`src/rtl/bf_sdf_i_if.sv`:
```
// Sample bus of one SDF butterfly stage: input sample side (iaddr/idata/ien)
// and registered output side (oaddr/odata/oen).
interface bf_sdf_i_if #(
  parameter int TOTAL_STAGE = 7,
  parameter int CPLX_WIDTH  = 32
);
  logic [TOTAL_STAGE-1:0] iaddr;
  logic [CPLX_WIDTH-1:0]  idata;
  logic                   ien;
  logic [TOTAL_STAGE-1:0] oaddr;
  logic [CPLX_WIDTH-1:0]  odata;
  logic                   oen;

  modport master (output iaddr, idata, ien, input oaddr, odata, oen);
  modport slave  (input iaddr, idata, ien, output oaddr, odata, oen);
endinterface

```
`src/rtl/bf_sdf_i.sv`:
```
// Radix-2 single-path delay-feedback butterfly for one FFT stage (delay D = 2^(FFT_STG-1)).
// Define BF_SCALE_EN for a floor halving of every sum/difference instead of wrap-around.
module bf_sdf_i #(
  parameter int FFT_STG     = 7,
  parameter int TOTAL_STAGE = 7,
  parameter int REAL_WIDTH  = 16,
  parameter int CPLX_WIDTH  = 2 * REAL_WIDTH
) (
  input  logic      iclk,
  input  logic      irst,
  bf_sdf_i_if.slave bus
);
  localparam int DEPTH = 1 << (FFT_STG - 1);
  localparam int PW    = (FFT_STG > 1) ? FFT_STG - 1 : 1;
  localparam logic [PW-1:0] PTR_LAST = PW'(DEPTH - 1);
`ifdef BF_SCALE_EN
  localparam int SHIFT = 1;
`else
  localparam int SHIFT = 0;
`endif

  logic [PW-1:0]          ptr;
  logic                   mem_valid [DEPTH];
  logic [TOTAL_STAGE-1:0] mem_addr  [DEPTH];
  logic [CPLX_WIDTH-1:0]  mem_data  [DEPTH];

  logic                    e_valid;
  logic [TOTAL_STAGE-1:0]  e_addr;
  logic [CPLX_WIDTH-1:0]   e_data;
  logic                    phase;
  logic signed [REAL_WIDTH:0] sum_re, sum_im, dif_re, dif_im;
  logic [CPLX_WIDTH-1:0]   out_data;
  logic [CPLX_WIDTH-1:0]   wr_data;
  logic                    wr_valid;

  // Extra-bit result brought back to REAL_WIDTH: floor halving or plain wrap.
  function automatic logic [REAL_WIDTH-1:0] reduce(input logic signed [REAL_WIDTH:0] v);
    return REAL_WIDTH'(v >>> SHIFT);
  endfunction

  always_comb begin
    e_valid  = mem_valid[ptr];
    e_addr   = mem_addr[ptr];
    e_data   = mem_data[ptr];
    phase    = bus.iaddr[FFT_STG-1];
    sum_re   = {e_data[CPLX_WIDTH-1], e_data[CPLX_WIDTH-1 -: REAL_WIDTH]}
             + {bus.idata[CPLX_WIDTH-1], bus.idata[CPLX_WIDTH-1 -: REAL_WIDTH]};
    sum_im   = {e_data[REAL_WIDTH-1], e_data[REAL_WIDTH-1:0]}
             + {bus.idata[REAL_WIDTH-1], bus.idata[REAL_WIDTH-1:0]};
    dif_re   = {e_data[CPLX_WIDTH-1], e_data[CPLX_WIDTH-1 -: REAL_WIDTH]}
             - {bus.idata[CPLX_WIDTH-1], bus.idata[CPLX_WIDTH-1 -: REAL_WIDTH]};
    dif_im   = {e_data[REAL_WIDTH-1], e_data[REAL_WIDTH-1:0]}
             - {bus.idata[REAL_WIDTH-1], bus.idata[REAL_WIDTH-1:0]};
    out_data = e_data;
    wr_data  = bus.idata;
    wr_valid = 1'b1;
    // Second half-block: emit the sum, park the difference for the next fill phase.
    if (phase) begin
      out_data = {reduce(sum_re), reduce(sum_im)};
      wr_data  = {reduce(dif_re), reduce(dif_im)};
      wr_valid = e_valid;
    end
  end

  always_ff @(posedge iclk or posedge irst) begin
    if (irst) begin
      ptr       <= '0;
      bus.oen   <= 1'b0;
      bus.oaddr <= '0;
      bus.odata <= '0;
      for (int i = 0; i < DEPTH; i++) mem_valid[i] <= 1'b0;
    end else if (bus.ien) begin
      mem_valid[ptr] <= wr_valid;
      ptr            <= (ptr == PTR_LAST) ? '0 : ptr + PW'(1);
      bus.oen        <= e_valid;
      bus.oaddr      <= e_addr;
      bus.odata      <= out_data;
    end else begin
      bus.oen <= 1'b0;
    end
  end

  // Address/data payload needs no reset; the valid bits gate it.
  always_ff @(posedge iclk) begin
    if (bus.ien) begin
      mem_addr[ptr] <= bus.iaddr;
      mem_data[ptr] <= wr_data;
    end
  end
endmodule

```
`src/flat_wrapper.sv`:
```
// flat-port wrapper written by rule: the top's interface ports become plain ports
module bf_sdf_i_flat 
#(
  parameter int FFT_STG     = 7,
  parameter int TOTAL_STAGE = 7,
  parameter int REAL_WIDTH  = 16,
  parameter int CPLX_WIDTH  = 2 * REAL_WIDTH
)
  (iclk, irst, bus_iaddr, bus_idata, bus_ien, bus_oaddr, bus_odata, bus_oen);
  bf_sdf_i_if #(.TOTAL_STAGE(TOTAL_STAGE), .CPLX_WIDTH(CPLX_WIDTH)) bus_i ();
  input  logic iclk;
  input  logic irst;
  input wire logic [$bits(bus_i.iaddr)-1:0] bus_iaddr;
  input wire logic [$bits(bus_i.idata)-1:0] bus_idata;
  input wire logic [$bits(bus_i.ien)-1:0] bus_ien;
  output wire logic [$bits(bus_i.oaddr)-1:0] bus_oaddr;
  output wire logic [$bits(bus_i.odata)-1:0] bus_odata;
  output wire logic [$bits(bus_i.oen)-1:0] bus_oen;
  assign bus_i.iaddr = bus_iaddr;
  assign bus_i.idata = bus_idata;
  assign bus_i.ien = bus_ien;
  assign bus_oaddr = bus_i.oaddr;
  assign bus_odata = bus_i.odata;
  assign bus_oen = bus_i.oen;
  bf_sdf_i #(.FFT_STG(FFT_STG), .TOTAL_STAGE(TOTAL_STAGE), .REAL_WIDTH(REAL_WIDTH), .CPLX_WIDTH(CPLX_WIDTH)) u_core (.iclk(iclk), .irst(irst), .bus(bus_i));
endmodule
```
`config.mk`:
```
export PLATFORM = asap7
export DESIGN_NAME = bf_sdf_i_flat
export DESIGN_NICKNAME = d
export VERILOG_FILES = /design/src/rtl/bf_sdf_i_if.sv /design/src/rtl/bf_sdf_i.sv /design/src/flat_wrapper.sv
export SDC_FILE = /design/constraint.sdc
export NUM_CORES = 2
export LEC_CHECK = 0
export BUFFER_PORTS_ARGS = -buffer_cell BUFx2_ASAP7_75t_R
export CAP_MARGIN = 20
export CORE_MARGIN = 2
export CORE_UTILIZATION = 40
export CORNER = BC
export DETAILED_ROUTE_END_ITERATION = 10
export MAX_ROUTING_LAYER = M5
export PLACE_DENSITY = 0.68
export SYNTH_ARGS = -nofsm -noshare
export SYNTH_HDL_FRONTEND = slang
export SYNTH_SLANG_ARGS = --single-unit
```
`constraint.sdc`:
```
# times in ps, capacitances in fF
create_clock -name iclk -period 810 [get_ports iclk]
set_input_delay 243 -clock iclk [delete_from_list [all_inputs] [get_ports iclk]]
set_output_delay 243 -clock iclk [all_outputs]
set_load 2 [all_outputs]
```
==> flow_metrics.tcl <==
set metrics [dict create \
    power_mw 31.6 \
    tightest_slew_ps 285 \
    io_pins 82 \
    holdCritPathClass "reg2reg" \
    final_common_cell "DFFHQNx1" \
    grt_max_degree 91 \
    final_nets 14200 \
    root_buffer "BUFx16f" \
    drc 0 \
    gr-total-overflow 0 \
    grt_pass1_wl_um 80200 \
    final_cells 15000 \
    grtUsagem4_pct 5.04 \
    ir_drop_v 0.00903 \
    max_stage_delay_ps 75 \
    status "completed" \
    start_util_pct 40.2 \
    post-route-period-util_pct 91.4 \
    vias 141000 \
    yosys_most_used_dff "DFFHQNx1" \
    cp-start-kind "flip-flop" \
    place_ws_ps 130 \
    reg2reg_slack_ps 70 \
    syn_avg_cell_area_um2 0.128 \
    drtPass1Iterations 5 \
    clock.fmax_mhz 1350 \
    h-tree-depth 4 \
    power.density_nw_per_um2 16300 \
    ctsLongestPathBuffers 4 \
    hold_end "u_core.mem_addr[1][6]" \
    numCtsBuffers 138 \
    most-common-layout-cells "DFFHQNx1 (2496), AO21x1 (1967), OA21x2 (1484)" \
    fin_ws_ps 69.7 \
    setup_viol 0 \
    synth_top_area_cell "DFFHQNx1" \
    gr-usage-all-layers_pct 16.4 \
    busiest_layer "M2" \
    crit_fanout 45 \
    synthCells 14800 \
    drt-vias-per-instance 9.39 \
    crit_path_end_kind "flip-flop" \
    syn2layout_area_growth_pct 2.11 \
    cp_data_required_time_ps 905 \
    reg2reg_to "u_core.mem_data[25][23]" \
    antenna_left 0 \
    gr-usage-m3_pct 25.2 \
    synth_top_area_share_pct 38.4 \
    regToRegStartpoint "u_core.ptr[1]" \
    row_count 254 \
    cts.repair.resized 0 \
    cp_data_arrival_time_ps 836 \
    ys_ff_latch 2606 \
    yosysSeqAreaShare_pct 40.6 \
    yosysUniqueCellTypes 52 \
    routedWlPerCell_um 3.92 \
    synthTopCellsByArea "DFFHQNx1 (38%), AO21x1 (9.1%), OA21x2 (8.0%), NAND2x1 (6.5%), NOR2x1 (5.4%)" \
    synth-async-reset-ratio_pct 4.22 \
    slew_violations 0 \
    cp_top_family "compound AO/OA/AOI/OAI gates" \
    whs_path_depth 1 \
    place.gp.congestion 0.701 \
    layout-drive-gt1-share_pct 29.6 \
    finalClockSkew_ps 13.8 \
    ys_warn_count 1 \
    rsz0062_at_grt "no" \
    cts.reportedPaths.clkPinSlew_ps 15 \
    crit_top_cell "AO21x1" \
    ff2ff_path_depth 18 \
    dieHeight_um 72.8 \
    finalSetupTns_ps 0 \
    drt-total-wl_um 58700 \
    dp_cells 14700 \
    slew_headroom_pct 11.0 \
    dr.first_iter.drc_count 3782 \
    critical_path_class "reg2reg" \
    hold_viol 0 \
    diodes 0 \
    clkSinkCount 2606 \
    grt_pass1_vias 115000 \
    crit_buf_inv 5 \
    tritoncts "done" \
    min_from "u_core.mem_addr[1][6]" \
    max_cap_viol_count 0 \
    p_leak_nw 1230 \
    core-area_um2 4710 \
    cpMaxStageDelayCell "DFFASRHQNx1" \
    synth_area_um2 1900 \
    clk_latency_ps 104 \
    hold_buffers 0 \
    final.min_clock_period_ps 740 \
    grt_use_m2_pct 29.1 \
    hpwl_um 36700 \
    cts_setup_buffers 0 \
    dieArea_um2 5310 \
    die_x_um 72.8 \
    path_cells "BUFx6f -> BUFx6f -> AND2x4 -> BUFx3 -> BUFx3 -> AO21x1 -> AO221x1 -> AO32x1 -> AOI22x1 -> AND2x2 -> AO21x1 -> NAND2x1 -> OA31x2 -> AO21x1 -> XNOR2x2 -> OA21x2 -> BUFx3 -> AO21x1" \
    io_buffers 81 \
]
[worst max path at each step]
stage / slack (ps) / end / cells past startpoint / startpoint
6_report: 70 / u_core.mem_data[25][23] / 18 / u_core.ptr[1]
5_1_grt: 80 / u_core.mem_data[18][30] / 20 / u_core.ptr[1]
4_1_cts: 123 / u_core.mem_data[24][14] / 20 / u_core.ptr[1]
3_5_place_dp: 130 / u_core.mem_data[29][30] / 19 / u_core.ptr[1]
3_3_place_gp: 128 / u_core.mem_data[29][30] / 19 / u_core.ptr[1]
2_1_floorplan: 283 / u_core.mem_data[26][28] / 12 / bus_idata[16]
[metrics by stage]
step | utilization, % | instance area, um^2 | hold WS (ps)
after floorplan | - | 1900 | 33.5
after global placement | 39.5 | 1860 | 34.4
after detailed placement | 39.5 | 1860 | 34.7
after CTS | 41.0 | 1930 | 35.1
after global routing | 41.1 | 1940 | 35.4
final | 41.1 | 1940 | 35.0
[logic make-up (layout without fill, tap and decap cells)]
| group | after synthesis | after routing | synth area share [%] |
|---|---|---|---|
| AOI/OAI and AO/OA | 5081 | 5081 | 29.0 |
| and+or+nand+nor | 4488 | 4488 | 21.0 |
| DFF | 2606 | 2606 | 40.6 |
| buffers and inverters | 2502 | 1787 | 8.31 |
| xor gates and xnor gates | 87 | 87 | 0.737 |
| adders and majority gates | 48 | 48 | 0.348 |
| other | 1 | 110 | 0.00231 |
[state kept, by name, summed over array words and instances, names as in the netlist]
name,count
u_core.bus.oaddr,7
u_core.mem_data,2048
u_core.ptr,6
u_core.mem_valid,64
u_core.bus.odata,32
u_core.mem_addr,448
u_core.bus.oen,1
[synthesized netlist by cell type (4+ instances only)]
cell         instances
DFFHQNx1          2496
AO21x1            1971
OA21x2            1484
NAND2x1           1406
BUFx2             1344
NOR2x1            1170
INVx1             1030
AND2x2             706
OA211x2            540
OR3x1              427
AND3x1             310
AO221x1            275
OR2x2              218
OAI21x1            205
AOI21x1            126
OA22x2             113
DFFASRHQNx1        110
AND4x1             108
OR4x1              108
XNOR2x2             79
BUFx3               72
OA31x2              72
OA222x2             61
AO31x2              46
MAJx2               44
AOI221x1            38
BUFx6f              32
AO32x1              29
AOI211x1            25
AOI22x1             22
OAI22x1             21
BUFx4f              17
AO22x1              14
AO211x2             13
NOR3x1              13
AO222x2             12
OA33x2               9
NAND3x1              8
OR5x1                7
XOR2x2               7
BUFx12f              5
AND5x1               4
FAx1                 4
[where the power goes]
part           internal (mW)  switching [mW]  total (mW)
clock                   2.57            1.81        4.38
combinational           7.66            9.74        17.4
sequential              8.59            1.25        9.84
[cell type report]
cell class | instances | area [um^2]
tap | 764 | 22.3
clock inverter | 26 | 2.97
clock buffer | 215 | 70.2
fill | 21900 | 2780
inverter | 1032 | 45.4
timing repair buffer | 514 | 50.7
multi-input combinational | 9704 | 969
sequential | 2606 | 770
tie | 110 | 4.81
[per-layer routing]
metal | part of all wire, % | routed length [um] | up-vias
M5 | 2.6 | 1540 | 0
M2 | 35 | 20300 | 79300
M3 | 47 | 27400 | 11800
M1 | - | - | 48700
M4 | 16 | 9410 | 904
M7 | 0 | 0 | -
M6 | 0 | 0 | 0
[worst reg2reg max path: stages (launching register included)]
cell and delay, ps:
DFFASRHQNx1 75, BUFx6f 32, BUFx6f 32, AND2x4 64, BUFx3 73, BUFx3 25
AO21x1 17, AO221x1 20, AO32x1 27, AOI22x1 25, AND2x2 34, AO21x1 21
NAND2x1 13, OA31x2 29, AO21x1 29, XNOR2x2 30, OA21x2 30, BUFx3 137
AO21x1 24
Note: power is estimated with default switching activity, not from simulation.
